**src/rtl/gauss_window_feeder.sv**
```systemverilog
// Raster-to-3x3 window feeder for a handshaked neighbourhood filter.
// Presents one window at a time, waits for done_i (bounded by TIMEOUT) and returns the result tagged with its centre.
module gauss_window_feeder #(
    parameter int IMG_W   = 8,
    parameter int IMG_H   = 8,
    parameter int TIMEOUT = 64
) (
    input  logic       clk_i_f,
    input  logic       rst_i_f,
    input  logic [7:0] pix_i,
    input  logic       pix_valid_i,
    output logic       pix_ready_o,
    output logic       en_o,
    output logic [7:0] win_0_o,
    output logic [7:0] win_1_o,
    output logic [7:0] win_2_o,
    output logic [7:0] win_3_o,
    output logic [7:0] win_4_o,
    output logic [7:0] win_5_o,
    output logic [7:0] win_6_o,
    output logic [7:0] win_7_o,
    output logic [7:0] win_8_o,
    input  logic       done_i,
    input  logic [7:0] data_i,
    output logic [7:0] res_o,
    output logic       res_valid_o,
    output logic [7:0] res_x_o,
    output logic [7:0] res_y_o,
    output logic       frame_done_o,
    output logic       err_o
);

    localparam logic [1:0] FILL  = 2'd0;
    localparam logic [1:0] ISSUE = 2'd1;
    localparam logic [1:0] GAP   = 2'd2;

    localparam int CW = $clog2(TIMEOUT + 1);
    localparam int AW = $clog2(IMG_W);

    logic [1:0]    state;
    logic [7:0]    col;
    logic [7:0]    row;
    logic [CW-1:0] wait_cnt;
    logic [AW-1:0] ci;
    logic          acc;

    logic [7:0]    ctr_x_p0;
    logic [7:0]    ctr_y_p0;
    logic          last_p0;

    logic [7:0]    win_p0 [9];
    logic [7:0]    lb_old [IMG_W];
    logic [7:0]    lb_new [IMG_W];

    // Reset must silence the handshake immediately, even though state is already FILL.
    assign pix_ready_o = (state == FILL) && !rst_i_f;
    assign en_o        = (state == ISSUE);
    assign acc         = pix_ready_o && pix_valid_i;
    assign ci          = col[AW-1:0];

    assign win_0_o = win_p0[0];
    assign win_1_o = win_p0[1];
    assign win_2_o = win_p0[2];
    assign win_3_o = win_p0[3];
    assign win_4_o = win_p0[4];
    assign win_5_o = win_p0[5];
    assign win_6_o = win_p0[6];
    assign win_7_o = win_p0[7];
    assign win_8_o = win_p0[8];

    // Line buffers carry no reset; windows only issue once two full rows of this frame are stored.
    always_ff @(posedge clk_i_f) begin
        if (acc) begin
            lb_old[ci] <= lb_new[ci];
            lb_new[ci] <= pix_i;
        end
    end

    // Stage p0: window shift register, new column enters on the right.
    always_ff @(posedge clk_i_f or posedge rst_i_f) begin
        if (rst_i_f) begin
            for (int k = 0; k < 9; k++) win_p0[k] <= 8'd0;
        end else if (acc) begin
            win_p0[0] <= win_p0[1];
            win_p0[1] <= win_p0[2];
            win_p0[2] <= lb_old[ci];
            win_p0[3] <= win_p0[4];
            win_p0[4] <= win_p0[5];
            win_p0[5] <= lb_new[ci];
            win_p0[6] <= win_p0[7];
            win_p0[7] <= win_p0[8];
            win_p0[8] <= pix_i;
        end
    end

    always_ff @(posedge clk_i_f or posedge rst_i_f) begin
        if (rst_i_f) begin
            state        <= FILL;
            col          <= 8'd0;
            row          <= 8'd0;
            wait_cnt     <= '0;
            ctr_x_p0     <= 8'd0;
            ctr_y_p0     <= 8'd0;
            last_p0      <= 1'b0;
            res_o        <= 8'd0;
            res_x_o      <= 8'd0;
            res_y_o      <= 8'd0;
            res_valid_o  <= 1'b0;
            frame_done_o <= 1'b0;
            err_o        <= 1'b0;
        end else begin
            res_valid_o  <= 1'b0;
            frame_done_o <= 1'b0;
            case (state)
                FILL: begin
                    if (acc) begin
                        if (col == 8'(IMG_W - 1)) begin
                            col <= 8'd0;
                            row <= (row == 8'(IMG_H - 1)) ? 8'd0 : row + 8'd1;
                        end else begin
                            col <= col + 8'd1;
                        end
                        if (row >= 8'd2 && col >= 8'd2) begin
                            state    <= ISSUE;
                            wait_cnt <= '0;
                            ctr_x_p0 <= col - 8'd1;
                            ctr_y_p0 <= row - 8'd1;
                            last_p0  <= (row == 8'(IMG_H - 1)) && (col == 8'(IMG_W - 1));
                        end
                    end
                end
                // Stage p1: hold the window until the filter answers or the wait budget runs out.
                ISSUE: begin
                    if (done_i) begin
                        res_o        <= data_i;
                        res_x_o      <= ctr_x_p0;
                        res_y_o      <= ctr_y_p0;
                        res_valid_o  <= 1'b1;
                        frame_done_o <= last_p0;
                        state        <= GAP;
                    end else if (wait_cnt == CW'(TIMEOUT - 1)) begin
                        err_o        <= 1'b1;
                        frame_done_o <= last_p0;
                        state        <= GAP;
                    end else begin
                        wait_cnt <= wait_cnt + 1'b1;
                    end
                end
                GAP:     state <= FILL;
                default: state <= FILL;
            endcase
        end
    end

endmodule

```
**config.mk**
```make
export PLATFORM = asap7
export DESIGN_NAME = gauss_window_feeder
export DESIGN_NICKNAME = d
export VERILOG_FILES = /design/src/rtl/gauss_window_feeder.sv
export SDC_FILE = /design/constraint.sdc
export NUM_CORES = 1
export LEC_CHECK = 0
export ABC_AREA = 1
export BUFFER_PORTS_ARGS = -buffer_cell BUFx4_ASAP7_75t_R
export CORE_MARGIN = 0.5
export CORE_UTILIZATION = 48
export CORNER = BC
export DETAILED_ROUTE_END_ITERATION = 7
export PLACE_DENSITY_LB_ADDON = 0.05
export SLEW_MARGIN = 0
export SYNTH_ARGS = -nofsm -noshare
export SYNTH_HDL_FRONTEND = slang
export SYNTH_SLANG_ARGS = --single-unit
```
**constraint.sdc**
```tcl
# times in ps, capacitances in fF
create_clock -name clk_i_f -period 401 [get_ports clk_i_f]
set_input_delay 80.2 -clock clk_i_f [delete_from_list [all_inputs] [get_ports clk_i_f]]
set_output_delay 80.2 -clock clk_i_f [all_outputs]
set_load 1 [all_outputs]
```
Word-level counts from Yosys, hierarchy flattened --
Memory sizes are Yosys's and may differ from the RTL's. A register that Yosys moved wholly into a read port is not among the register bits. Cells that the tools add are included. Widths: inputs -> output; s select.
Word-level totals: bits in registers 133, memory bits (writable) 128, word-level logic and storage cells 73, memories kept 2
Memory list:
- lb_new | words 8, bits a word 8, rd ports 1, clocked after Yosys merged registers in 0, write ports 1, RTL line 53 | logic [7:0] lb_new [IMG_W];
- lb_old | words 8, bits a word 8, rd ports 1, clocked after Yosys merged registers in 1, write ports 1, RTL line 52 | logic [7:0] lb_old [IMG_W];
Operators by class: $add $sub $neg 5, magnitude comparators 2, equality and inequality tests 9, multiplexer cells 19, bitwise operators 1, reduce and logical (&&, ||, !) cells 14
Operators by type and width (number):
- $mux 7 | 4
- $add 8x1->8 const B | 2
- $eq 8x3->1 const B | 2
- $ge 8x2->1 const B | 2
- $mux 8 | 2
- $sub 8x1->8 const B | 2
- $pmux 7 s2 | 1
- $reduce_and 3->1 | 4
- $mux 2 | 4
- $add 7x1->7 const B | 1
- $eq 7x6->1 const B | 1
- $mux 1 | 7
- $ne 2x2->1 const B | 3
- $reduce_and 5->1 | 1
- $logic_and 1x1->1 | 4
- $pmux 2 s2 | 1
- $reduce_and 2->1 | 2
- $ne 3x1->1 const B | 1
- $eq 2x1->1 const B | 1
- $logic_not 2->1 | 1
- $ne 2x1->1 const B | 1
- $reduce_bool 2->1 | 1
- $logic_not 1->1 | 1
- $not 1->1 | 1

Depth between registers and ports, before layout --
Gate-level depths: netlist of run 1.
depth after elaboration 5, gate-level depth with buffers 9, depth with buffers taken out 8

Least setup slack after synthesis of run 1 --
No wires, ideal clock.
path type input to register, start point input rst_i_f, end point memory lb_new[7][6], library setup time 15.1 ps, data arrival time 331.1 ps, slack 54.8 ps, stages 7, buffers on the path 1, cells stage by stage INVx3 AND3x4 NAND2x2 NOR2x2 NAND2x2 BUFx3 AO21x2
Between the ends: longest elaborated chain between the ends 5
RTL lines:
- start: declaration | RTL line 9 | input logic rst_i_f,
- $logic_not 1->1 (no source line)
- $logic_and 1x1->1 | RTL line 56 | assign pix_ready_o = (state == FILL) && !rst_i_f;
- named net pix_ready_o | RTL line 12 | output logic pix_ready_o,
- $logic_and 1x1->1 | RTL line 58 | assign acc = pix_ready_o && pix_valid_i;
- $mux 1 | RTL line 73 | if (acc) begin
- $mux 1 (implied by the code) | RTL line 75 | lb_new[ci] <= pix_i;
- end: declaration | RTL line 53
The timed path passes the listed nets, and every way through them passes these cells.

Worst setup path in the final report of run 1 --
start point register col[2], end point memory lb_new[1][1]
RTL lines:
- start: declaration | RTL line 41 | logic [7:0] col;
- start signal: assignment | RTL line 121 | col <= col + 8'd1;
No word-level cell before the write port.

==> impl_summary.md, run 1 <==
Status
The flow ran to the end, and the final reports show no timing, DRC or antenna violations.

Global route
The largest net degree at the start of global routing is 92. The first global-routing pass estimated between 5000 and 6000 microns of wire. The overall routing resource usage is approximately a tenth. The via count of the first global-routing pass is 10470.

The total congestion overflow is 0.

Setup path
The total number of cells along the worst setup path is 6. In this run the critical register-to-register path is launched from col[2]. In this run the worst path has a maximum fanout of 32. The type of element launching the critical path is a register. The kind of cell with the highest combined delay along the critical path is simple AND/OR/NAND/NOR gates. The required time reported for the critical path endpoint is 472 ps.

The signal on the critical path passes through BUFx3 > INVx1 > NOR2x2 > NAND2x2 > NOR2x1 > AO21x1. The critical path is of the register to register type. The slowest stage of the critical path is the NAND2x2_ASAP7_75t_R cell.

The total buffers and inverters traversed by the critical path is 2. The arrival time of data at the critical path endpoint is 392 ps. STA classifies the critical path endpoint as a register.

The reg-to-reg critical path endpoint is lb_new[1][1]. The count of cells along the worst register-to-register path is 6. The largest stage delay on the critical path is ~76 ps. The minimum setup slack among reg-to-reg paths is ~80 ps.

Die
The die covers 421.9 sq um. After floorplanning, the core was sized to cover roughly 380 sq um. Pin placement for this block handled 121 I/O pins. The die is 20.54 microns wide.

The cell row count is 72. The effective utilization at floorplan is 48.36%. The height of the die is 20.54 microns.

Timing
The slew of the pin with the lowest slew margin is approximately 220 ps. The count of final hold-check violations is 0. The final count of pins violating max slew is 0.

The maximum achievable frequency is 3116 MHz. Headroom to the max-slew limit came out at 31.74%. The total negative setup slack is 0 ps. The number of setup violations in the final report is 0. The worst-case setup margin in the final layout is around 80 ps. The final clock period utilization by the worst path is approximately four fifths. The worst clock skew on the final layout is 5.684 ps. The clock period could shrink to approximately 320 ps. Setup repair after global routing left no endpoint under its margin.

CTS
TritonCTS built the clock tree. Clock-pin slew was measured on the worst setup and hold paths at 12 ps. Gates resized during post-CTS repair numbered 0. The number of levels in the clock H-tree is 1. The insertion delay to the later sink of the worst-skew pair is ~75 ps. Buffers inserted during clock tree synthesis total 31.

The buffer depth of the longest clock path is 3. After clock tree synthesis, the flow added hold-fix buffers numbering 0. The sink count of the clock tree is between 200 and 300. CTS placed an instance of BUFx4_ASAP7_75t_R at the clock tree root.

The number of buffers inserted to repair setup after CTS is 0.

Synthesis
The synthesized netlist devotes 20.76% of its cell area to compound gates. The post-synthesis share of cell area spent on xor and xnor gates is about 1.7%. The fraction of the mapped netlist area in adder cells is 0%. Among all cell types in the netlist, the one instantiated most often is INVx1_ASAP7_75t_R. The async set-or-reset flop fraction in the synthesized netlist is 52.42%. By area the synthesized netlist is led by DFFASRHQNx1_ASAP7_75t_R 29%, DFFHQNx1_ASAP7_75t_R 20%, NOR2x1_ASAP7_75t_R 8.9%. The area fraction in and, or, nand and nor cells after synthesis is 18.44%. In the synthesized netlist, the number of instances is 1348. The synthesized netlist occupies a cell area of between 150 and 200 sq um.

Sequential elements use between 40% and 50% of the synthesized area. The largest total area in the synthesized netlist belongs to DFFASRHQNx1_ASAP7_75t_R. The count of cell types in the netlist is 34. The commonest cells after synthesis are 264 x INVx1_ASAP7_75t_R, 186 x NOR2x1_ASAP7_75t_R, 172 x AO21x1_ASAP7_75t_R, 141 x DFFASRHQNx1_ASAP7_75t_R, 128 x DFFHQNx1_ASAP7_75t_R. Each instance of the synthesized netlist takes up on average 0.1360 sq um. The share of the synthesized area in the top cell type is 29.16%. The prevailing post-synth register cell is DFFASRHQNx1_ASAP7_75t_R. By area, the combinational part of the netlist is dominated by compound AO/OA/AOI/OAI gates. For this run, the number of Yosys warnings is 1. The register bit count reported by yosys is 269.

Final layout
The area growth from synthesis to layout is 14.07%. The layout net count is 1614. The fill cell instance count of the final layout is just over 2000. The number of inserted diodes is 0.

Of the cells placed in the final design, the portion with a size suffix greater than 1 is ~18%.

Placed design
The total half-perimeter wirelength after legalization and detailed placement is between 2000 and 2500 microns. The weighted congestion reported at the end of routability-driven placement is between 0.5 and 0.6. Timing analysis after detailed placement gives a worst setup slack of approximately 85 ps. The number of buffer cells added on primary ports is 120.

Worst hold path
The startpoint identified for the worst hold timing path is data_i[1]. Counting instances, the worst hold path has a depth of 2. The path class of the tightest hold or removal check is primary input to register.

For hold timing, the worst endpoint is res_o[1].

Detailed routing
Dividing the detail-routed wire length by the instance count gives 1.927 microns. After detailed routing, the wire length on M2 is between 1000 and 1500 microns. The number of iterations in the first detailed-routing pass is 5.

The DRC marker count from the first detailed-route iteration is 241. The total wirelength of the detailed-routed design is 3386 microns. The number of design rule violations left after detail routing is 0. The routed wire length on M3 is 1650 microns.

Routed signal wires occupy layers up through M5. The wire length on M4 is 212 microns. The average via count per standard cell is roughly 6.6. Once detail routing completed, the nets flagged for antenna violations numbered 0. The routed layout has about 12000 vias.

Pwr
VDD sags by at most 5574 uV. The static leakage power is 105.5 nW. In this run the power density over the cells is 22040 nW/um^2.

Job
The count of maximum capacitance violations is 0.
-- final cells by class --
class                   count  area [sq um]  area share, %
well taps                 144         4.199          2.009
inverters                 269         11.88          5.684
repair buffers            140         14.17          6.779
tie cells                 141         6.167          2.950
flip-flops and latches    269         90.78          43.42
multi-input cells         742         74.88          35.82
clock inverters             2        0.1166        0.05579
clock buffers              50         6.867          3.285
-- how the worst max path moves through the flow --
stage	from	end
after floorplan	rst_i_f	lb_new[7][6]
after global placement	rst_i_f	col[7]
after detailed placement	col[2]	lb_new[1][7]
after CTS	col[2]	lb_old[1][6]
after global routing	col[2]	lb_new[1][3]
final	col[2]	lb_new[1][1]
-- sequential cells by signal, summed over array words and instances, names as in the netlist, 2 cells and up --
register / flops
win_7_o: 8
res_x_o: 8
wait_cnt: 7
ctr_y_p0: 8
win_3_o: 8
win_6_o: 8
res_y_o: 8
ctr_x_p0: 8
row: 8
res_o: 8
win_1_o: 8
win_5_o: 8
win_8_o: 8
lb_new: 64
win_4_o: 8
lb_old: 64
state: 2
win_2_o: 8
col: 8
win_0_o: 8
-- worst reg2reg max path: stages, from the launching register on --
cell,delay (ps)
DFFASRHQNx1_ASAP7_75t_R,39
BUFx3_ASAP7_75t_R,28
INVx1_ASAP7_75t_R,63
NOR2x2_ASAP7_75t_R,59
NAND2x2_ASAP7_75t_R,78
NOR2x1_ASAP7_75t_R,30
AO21x1_ASAP7_75t_R,19
-- metrics by stage --
| stage | area, sq um | hold WS (ps) | util (%) | total power [mW] | std cells |
|---|---|---|---|---|---|
| 2_1_floorplan | 189.4 | 35.71 | - | 3.396 | 1488 |
| 3_3_place_gp | 202.1 | 37.25 | 53.32 | 3.868 | 1705 |
| 3_5_place_dp | 202.1 | 37.12 | 53.32 | 3.878 | 1705 |
| 4_1_cts | 209.1 | 18.35 | 55.17 | 4.635 | 1757 |
| 5_1_grt | 209.1 | 15.91 | 55.17 | 4.772 | 1757 |
| 6_report | 209.1 | 22.66 | 55.17 | 4.607 | 1757 |
-- cell families (layout without fill, tap and decap cells) --
logic type | Yosys count | in the layout
simple gates | 365 | 365
compound gates | 358 | 358
buf+inv | 336 | 461
flops | 269 | 269
xor+xnor | 19 | 19
other cells | 1 | 141
-- placed cells by master (no fill, tap or decap), types with 2 or more instances in the layout --
cell type / n
DFFASRHQNx1_ASAP7_75t_R: 141
AO22x1_ASAP7_75t_R: 39
TIEHIx1_ASAP7_75t_R: 141
AND2x4_ASAP7_75t_R: 7
NOR2x1_ASAP7_75t_R: 186
AOI21x1_ASAP7_75t_R: 59
INVx3_ASAP7_75t_R: 4
AO21x2_ASAP7_75t_R: 3
NAND2x1_ASAP7_75t_R: 57
AND2x2_ASAP7_75t_R: 46
AOI22x1_ASAP7_75t_R: 5
INVx2_ASAP7_75t_R: 2
INVx1_ASAP7_75t_R: 265
NAND3x1_ASAP7_75t_R: 4
XOR2x2_ASAP7_75t_R: 17
BUFx6f_ASAP7_75t_R: 3
NOR2x2_ASAP7_75t_R: 5
BUFx4f_ASAP7_75t_R: 4
BUFx8_ASAP7_75t_R: 29
OR4x1_ASAP7_75t_R: 10
BUFx3_ASAP7_75t_R: 17
DFFHQNx1_ASAP7_75t_R: 128
XNOR2x2_ASAP7_75t_R: 2
AO21x1_ASAP7_75t_R: 172
AOI221x1_ASAP7_75t_R: 7
AND3x1_ASAP7_75t_R: 38
BUFx4_ASAP7_75t_R: 123
NAND2x2_ASAP7_75t_R: 9
OAI21x1_ASAP7_75t_R: 71
BUFx2_ASAP7_75t_R: 14
-- where the power goes --
part	internal (mW)	switching, mW	total (mW)	leakage, nW
combinational	0.894	1.04	1.93	63.8
sequential	1.68	0.231	1.91	36.1
clock	0.415	0.352	0.767	5.66
-- metal layers --
metal | track usage [%] | up-vias
M7 | 0 | -
M3 | 19.59 | 458
M6 | 0 | 0
M1 | - | 4558
M2 | 23.70 | 6374
M5 | 1.995 | 0
M4 | 1.977 | 138
Power figures use the tool's default switching activity.
==> run 2, diff against run 1 <==
==> constraint.sdc (replaced) <==
# times in ps, capacitances in fF
create_clock -name clk_i_f -period 280 [get_ports clk_i_f]
set_input_delay 56 -clock clk_i_f [delete_from_list [all_inputs] [get_ports clk_i_f]]
set_output_delay 56 -clock clk_i_f [all_outputs]
set_load 1 [all_outputs]
==> run 2 against run 1 <==
Net effect:
- non-clock buffer count increased by 21
- routed wire length increased by 1.5%
- critical endpoint is now en_o
- clock power increased by 67%
- flip-flop and latch count unchanged
- worst hold slack got worse by 10 ps
- first-iteration DRC count increased by 0.41%
- via count increased by 2.1%
- critical path type is now register to primary output
- clock-buffer cell count increased by 9
- register-to-register slack got worse by 48 ps
- final cell count increased by 1.7%
==> impl_summary.md, run 2 (synthesis results as in run 1) <==
Final layout
In the layout the commonest cells are 264 x INVx1_ASAP7_75t_R, 186 x NOR2x1_ASAP7_75t_R, 172 x AO21x1_ASAP7_75t_R. The fraction of final layout cells with drive strength greater than 1 is 19.31% (+1.5 points). The layout net count is 1638 (+1.5%). The most common library cell in the layout ignoring fill and taps is INVx1_ASAP7_75t_R.

The final design area excluding fillers is 213.2 sq um (+2.0%). The fill cell instance count of the final layout is 2100 (+1.6%). The final non-filler cell total is 1786 (+1.7%). In the final layout, the registers with the most flip-flops are lb_new (64), lb_old (64). The post-synthesis to final-layout area growth is 16.32%. The number of inserted diodes was 0 (unchanged). The post-layout utilization of the core is 56.26% (+1.1 points).

Setup path
The biggest fanout along the worst timing path is 6 (-81%). STA classifies the critical path startpoint as a register. The kind of capture point of the worst setup path is a primary output. The setup path with the least slack is of type register to primary output. The required time reported for the critical path endpoint was 224 ps (-248 ps). The cell that appears most often on the critical path is INVx1_ASAP7_75t_R. The count of cells along the worst register-to-register path came to 6 (unchanged). The largest stage delay on the critical path is 49 ps (-27 ps). The arrival time of data at the critical path endpoint was 208 ps (-184 ps). The total number of cells along the worst setup path is 4 (-2).

For this design, the slowest cell found on the critical path is DFFASRHQNx1_ASAP7_75t_R. The total buffers and inverters traversed by the critical path came to 3 (+1). The signal on the critical path passes through INVx1 > NAND2x1 > INVx1 > BUFx4. Among cell families on the critical path, the largest total delay comes from buffers and inverters.

Placed design
The post-placement setup slack came to 26.99 ps (-57.82 ps). The area after detailed placement came to 203.5 sq um (+0.72%). The number of buffer cells added on primary ports is 120 (unchanged). The total instance count after detailed placement is 1716 (+0.65%). The weighted congestion reported at the end of routability-driven placement was 0.5387 (-4.2%).

The total half-perimeter wirelength after legalization and detailed placement is 2309 microns (+1.4%).

CTS
The insertion delay to the later sink of the worst-skew pair is 71 ps (-4 ps). The number of levels in the clock H-tree is 2 (+1). The clock transition at the registers of the reported paths is 12 ps (about the same). The buffer depth of the longest clock path came to 3 (unchanged).

The root buffer cell is BUFx4_ASAP7_75t_R. The number of buffers inserted to repair setup after CTS is 0 (unchanged). The sink count of the clock tree came to 269 (unchanged). The TritonCTS buffer count was 34 (+9.7%). The clock tree from TritonCTS is built.

Pwr
The peak supply drop came to 7367 uV (+32%). The total design power is 6.810 mW (+48%). The ratio of total power to cell area was 31940 nW/um^2 (+45%). The static leakage power is 110.0 nW (+4.3%).

Timing
The final count of pins violating max slew is 0 (unchanged). The slew of the pin with the lowest slew margin is 204.5 ps (-13.91 ps). Setup repair after global routing left no endpoint under its margin. The count of final hold-check violations is 0 (unchanged). Static timing analysis puts the maximum clock frequency at 3795 MHz.

The worst-case setup margin in the final layout came to 16.49 ps (-63.58 ps). The final critical path takes up a little over nine tenths of the cycle. The total negative setup slack was 0 ps (unchanged).

The smallest hold slack is 12.42 ps (-10.24 ps). The worst clock skew on the final layout is 5.110 ps (-0.5739 ps). The worst slew margin relative to its limit came to 36.09% (+4.3 points).

The worst path needs 263.5 ps of the cycle, external delays included. The number of setup violations in the final report is 0 (unchanged).

Detailed routing
The routed wire length per instance came to 1.924 microns (-0.17%). The total wirelength of the detailed-routed design is 3436 microns (+1.5%). The number of antenna-violating nets in the routed design is 0 (unchanged). The via count came to 11770 (+2.1%).

The number of design rule violations left after detail routing is 0 (unchanged). The average via count per standard cell is 6.590 (+0.43%). The DRC marker count from the first detailed-route iteration is 242 (+0.41%). The number of iterations in the first detailed-routing pass came to 4 (-1).

Die
The total I/O pin count was 121 (unchanged). The die boundary width is 20.54 microns (unchanged). The area enclosed by the die boundary is 421.9 sq um (unchanged).

The cell row count is 72 (unchanged). The height of the die came to 20.54 microns (unchanged). The effective utilization at floorplan is 48.36% (unchanged).

The core outline area is 379.0 sq um (unchanged).

Global route
The via count of the first global-routing pass came to 10760 (+2.8%). The total congestion overflow is 0 (unchanged). The overall routing resource usage is 9.994% (+0.34 points).

The wire length of the first global-routing pass is 5473 microns (+1.9%). The largest net degree at the start of global routing is 142 (+54%).

Worst hold path
The path category of the worst min-delay check is primary input to register. The hold-critical path depth is 3 (+1).

Job
The count of maximum capacitance violations came to 0 (unchanged).

Status
The run finished with clean final reports.
## run 2: changes by cell type in the layout (fill, tap and decap cells not counted)
| cell | change |
|---|---|
| BUFx2_ASAP7_75t_R | +8 |
| BUFx6f_ASAP7_75t_R | +8 |
| BUFx8_ASAP7_75t_R | +6 |
| BUFx3_ASAP7_75t_R | +4 |
| BUFx12_ASAP7_75t_R | +3 |
| BUFx4_ASAP7_75t_R | +2 |
| BUFx4f_ASAP7_75t_R | -2 |
| BUFx16f_ASAP7_75t_R | +1 |
| INVx1_ASAP7_75t_R | -1 |
| INVx3_ASAP7_75t_R | -1 |
| INVx5_ASAP7_75t_R | +1 |
## run 2: routing by layer
| metal | wire (microns) | vias to the layer above | track usage, % |
|---|---|---|---|
| M1 | - | 4611 | - |
| M2 | 1420 | 6598 | 24.28 |
| M3 | 1681 | 424 | 19.91 |
| M4 | 225 | 136 | 2.487 |
| M5 | 108 | 0 | 2.401 |
| M6 | 0 | 0 | 0 |
| M7 | 0 | - | 0 |
## run 2: final timing paths
check	startpoint	slack, ps	endpoint
max in group asynchronous	rst_i_f	159	res_y_o[1]
worst max register to register	col[1]	32	lb_old[0][3]
worst min register to register	wait_cnt[6]	38	wait_cnt[6]
worst min-delay path	pix_i[6]	12	lb_new[0][6]
worst max-delay path	state[0]	16	en_o
min in group asynchronous	rst_i_f	18	win_3_o[7]
## run 2: area by class of cell
class	count	area (sq um)	area share (%)
Tie cell	141	6.167	2.893
Sequential cell	269	90.78	42.58
Inverter	269	11.91	5.587
Multi-Input combinational cell	742	74.88	35.13
Tap cell	144	4.199	1.970
Clock buffer	59	8.602	4.035
Clock inverter	1	0.07290	0.03420
Timing Repair Buffer	161	16.58	7.776
## run 2: power breakdown
part	switching [mW]	total [mW]	internal (mW)	leakage (nW)
Combinational	1.50	2.80	1.30	66.7
Clock	0.522	1.28	0.758	7.25
Sequential	0.325	2.73	2.40	36.1
## run 2: repair_timing
action,CTS,global route
resized for setup,0,0
hold buffers,0,9
endpoints found under the hold margin,0,9
## run 2: worst reg2reg max path, stage delays in order (launching register included)
cell,delay [ps]
DFFASRHQNx1_ASAP7_75t_R,49
BUFx3_ASAP7_75t_R,29
AND2x2_ASAP7_75t_R,39
NAND2x1_ASAP7_75t_R,29
INVx1_ASAP7_75t_R,47
AO21x1_ASAP7_75t_R,34
OAI21x1_ASAP7_75t_R,6
==> run 3, diff against run 2 <==
--- a/config.mk
+++ b/config.mk
@@ -7,10 +7,12 @@
 export LEC_CHECK = 0
 export ABC_AREA = 1
 export BUFFER_PORTS_ARGS = -buffer_cell BUFx4_ASAP7_75t_R
+export CORE_ASPECT_RATIO = 0.5
 export CORE_MARGIN = 0.5
-export CORE_UTILIZATION = 48
+export CORE_UTILIZATION = 54
 export CORNER = BC
 export DETAILED_ROUTE_END_ITERATION = 7
+export GPL_ROUTABILITY_DRIVEN = 0
 export PLACE_DENSITY_LB_ADDON = 0.05
 export SLEW_MARGIN = 0
 export SYNTH_ARGS = -nofsm -noshare
==> run 3 against run 2 <==
Net effect:
- critical path depth decreased by 1
- worst hold slack got worse by 2.9 ps
- first-iteration DRC count fell by 0.83%
- critical endpoint unchanged
- largest power group unchanged
==> impl_summary.md, run 3 (synthesis results as in run 1) <==
Setup path
The biggest fanout along the worst timing path is 6 (unchanged). The required time reported for the critical path endpoint is 224 ps (about the same). The largest stage delay on the critical path came to 54 ps (+5 ps). The arrival time of data at the critical path endpoint is 199 ps (-8 ps).

The worst setup path is captured at a primary output. The critical path is of the register to primary output type. Walking the worst path, the cells encountered are NAND2x1 > INVx1 > BUFx4. The highest-delay cell along the critical path is DFFASRHQNx1_ASAP7_75t_R. The worst setup path is launched from a register.

The total buffers and inverters traversed by the critical path was 2 (-1). The cell family with the largest share of critical-path delay is buffers and inverters.

Final layout
Compared with the post-synthesis result, the final layout area differs by 14.03%. The number of inserted diodes was 0 (unchanged). Leaving out fill and tap cells, the most frequent cell in the layout is INVx1_ASAP7_75t_R.

The largest registers in the layout are lb_new (64), lb_old (64). Leaving out fill and tap cells, the most frequent cells in the layout are 264 x INVx1_ASAP7_75t_R, 186 x NOR2x1_ASAP7_75t_R, 172 x AO21x1_ASAP7_75t_R. The final non-filler cell total is 1719 (-3.8%). The fraction of final layout cells with drive strength greater than 1 is 17.08% (-2.2 points). The layout net count is 1610 (-1.7%). The final design area excluding fillers came to 209.0 sq um (-2.0%). The fill cell instance count of the final layout is 1808 (-14%).

Die
The height of the die is 14.03 microns (-32%). The cell row count is 48 (-33%). The area enclosed by the die boundary is 379.5 sq um (-10%). The total I/O pin count was 121 (unchanged). The core outline area is 336.6 sq um (-11%). The effective utilization at floorplan came to 54.44% (+6.1 points). The die boundary width is 27.05 microns (+32%).

CTS
CTS placed an instance of BUFx8_ASAP7_75t_R at the clock tree root. The number of levels in the clock H-tree is 1 (-1). The clock transition at the registers of the reported paths is 15 ps (+4 ps). The sink count of the clock tree is 269 (unchanged). The buffer depth of the longest clock path is 3 (unchanged). The clock tree from TritonCTS is built.

The number of buffers inserted to repair setup after CTS was 0 (unchanged). The count of hold-fix buffers inserted at cts is 0 (unchanged). The post-cts gate resize count is 0 (unchanged). The TritonCTS buffer count came to 14 (-59%). The insertion delay to the later sink of the worst-skew pair is 65 ps (-6 ps).

Detailed routing
The number of design rule violations left after detail routing was 0 (unchanged). The via count came to 11890 (+1.0%). The average via count per standard cell is 6.915 (+4.9%). The number of iterations in the first detailed-routing pass was 4 (unchanged). The wire length on M2 is 1442 microns (+1.5%). The number of antenna-violating nets in the routed design is 0 (unchanged). The routed wire length on M3 is 1687 microns (+0.36%). The wire length on M4 is 272 microns (+21%). The routed wire length per instance is 2.029 microns (+5.4%). The total wirelength of the detailed-routed design came to 3487 microns (+1.5%).

The DRC marker count from the first detailed-route iteration is 240 (-0.83%).

Global route
The largest net degree at the start of global routing is 125 (-12%). The total congestion overflow is 0 (unchanged). The via count of the first global-routing pass came to 10990 (+2.2%). The wire length of the first global-routing pass is 5522 microns (+0.90%). The overall routing resource usage is 11.26% (+1.3 points).

Timing
The maximum achievable frequency came to 3917 MHz (+3.2%). The count of final hold-check violations is 0 (unchanged). The worst slew margin relative to its limit is 21.58% (-15 points). The slew of the pin with the lowest slew margin is 251.0 ps (+46.44 ps). The worst clock skew on the final layout came to 6.928 ps (+1.818 ps). The number of setup violations in the final report is 0 (unchanged).

The smallest hold slack is 9.487 ps (-2.930 ps). The total negative setup slack is 0 ps (unchanged). The final clock period utilization by the worst path was 91.18% (-2.9 points).

The final count of pins violating max slew is 0 (unchanged). The minimum clock period is 255.3 ps (-8.213 ps). Setup repair after global routing left no endpoint under its margin.

Placed design
The total instance count after detailed placement is 1695 (-1.2%). The total half-perimeter wirelength after legalization and detailed placement came to 2519 microns (+9.1%). The number of buffer cells added on primary ports is 120 (unchanged). The area after detailed placement came to 203.1 sq um (-0.22%).

Pwr
The peak supply drop came to 7991 uV (+8.5%). The total design power was 6.619 mW (-2.8%). The static leakage power is 108.3 nW (-1.5%). The ratio of total power to cell area is 31670 nW/um^2 (-0.85%).

Job
The count of maximum capacitance violations is 0 (unchanged).

Worst hold path
The path category of the worst min-delay check is primary input to register.

Status
The run finished with clean final reports.
==> run 3: changes by cell type in the layout (fill, tap and decap cells not counted) <==
cell,delta
BUFx12_ASAP7_75t_R,-3
BUFx5_ASAP7_75t_R,+1
BUFx8_ASAP7_75t_R,-32
BUFx4f_ASAP7_75t_R,-1
BUFx24_ASAP7_75t_R,+2
BUFx4_ASAP7_75t_R,-4
BUFx2_ASAP7_75t_R,-22
BUFx6f_ASAP7_75t_R,+1
INVx3_ASAP7_75t_R,+3
BUFx16f_ASAP7_75t_R,+11
==> run 3: final cells by class <==
class,count,area [sq um],share of cell area [%]
Inverter,269,11.91,5.700
Tap cell,121,3.528,1.688
Multi-Input combinational cell,742,74.88,35.83
Timing Repair Buffer,153,15.83,7.577
Sequential cell,269,90.78,43.44
Tie cell,141,6.167,2.951
Clock inverter,4,0.2916,0.1395
Clock buffer,20,5.584,2.672
==> run 3: stage by stage <==
stage                     setup WS [ps]  utilization, %
after detailed placement          27.12           60.33
final                             24.70           62.08
after floorplan                   2.679               -
after CTS                         23.88           62.08
after global routing              15.92           62.08
after global placement            24.96           60.33
==> run 3: layer usage <==
metal / share of wire, % / global-route usage, %
M2: 41 / 28.50
M3: 48 / 22.89
M4: 7.8 / 1.980
M5: 2.4 / 1.524
M6: 0 / 0
M7: 0 / 0
==> run 3: final timing paths <==
check	startpoint	to	slack [ps]	cells after the start
max in group asynchronous	rst_i_f	res_x_o[3]	174	3
worst min-delay path	data_i[7]	res_o[7]	9	2
worst max register to register	col[0]	lb_old[7][3]	25	6
worst max-delay path	state[1]	en_o	25	3
worst min register to register	wait_cnt[6]	wait_cnt[6]	37	1
min in group asynchronous	rst_i_f	state[0]	17	3
==> run 3: power breakdown <==
group / switching (mW) / total (mW) / internal (mW)
logic: 1.50 / 2.79 / 1.29
clock network: 0.503 / 1.07 / 0.569
registers: 0.354 / 2.75 / 2.40
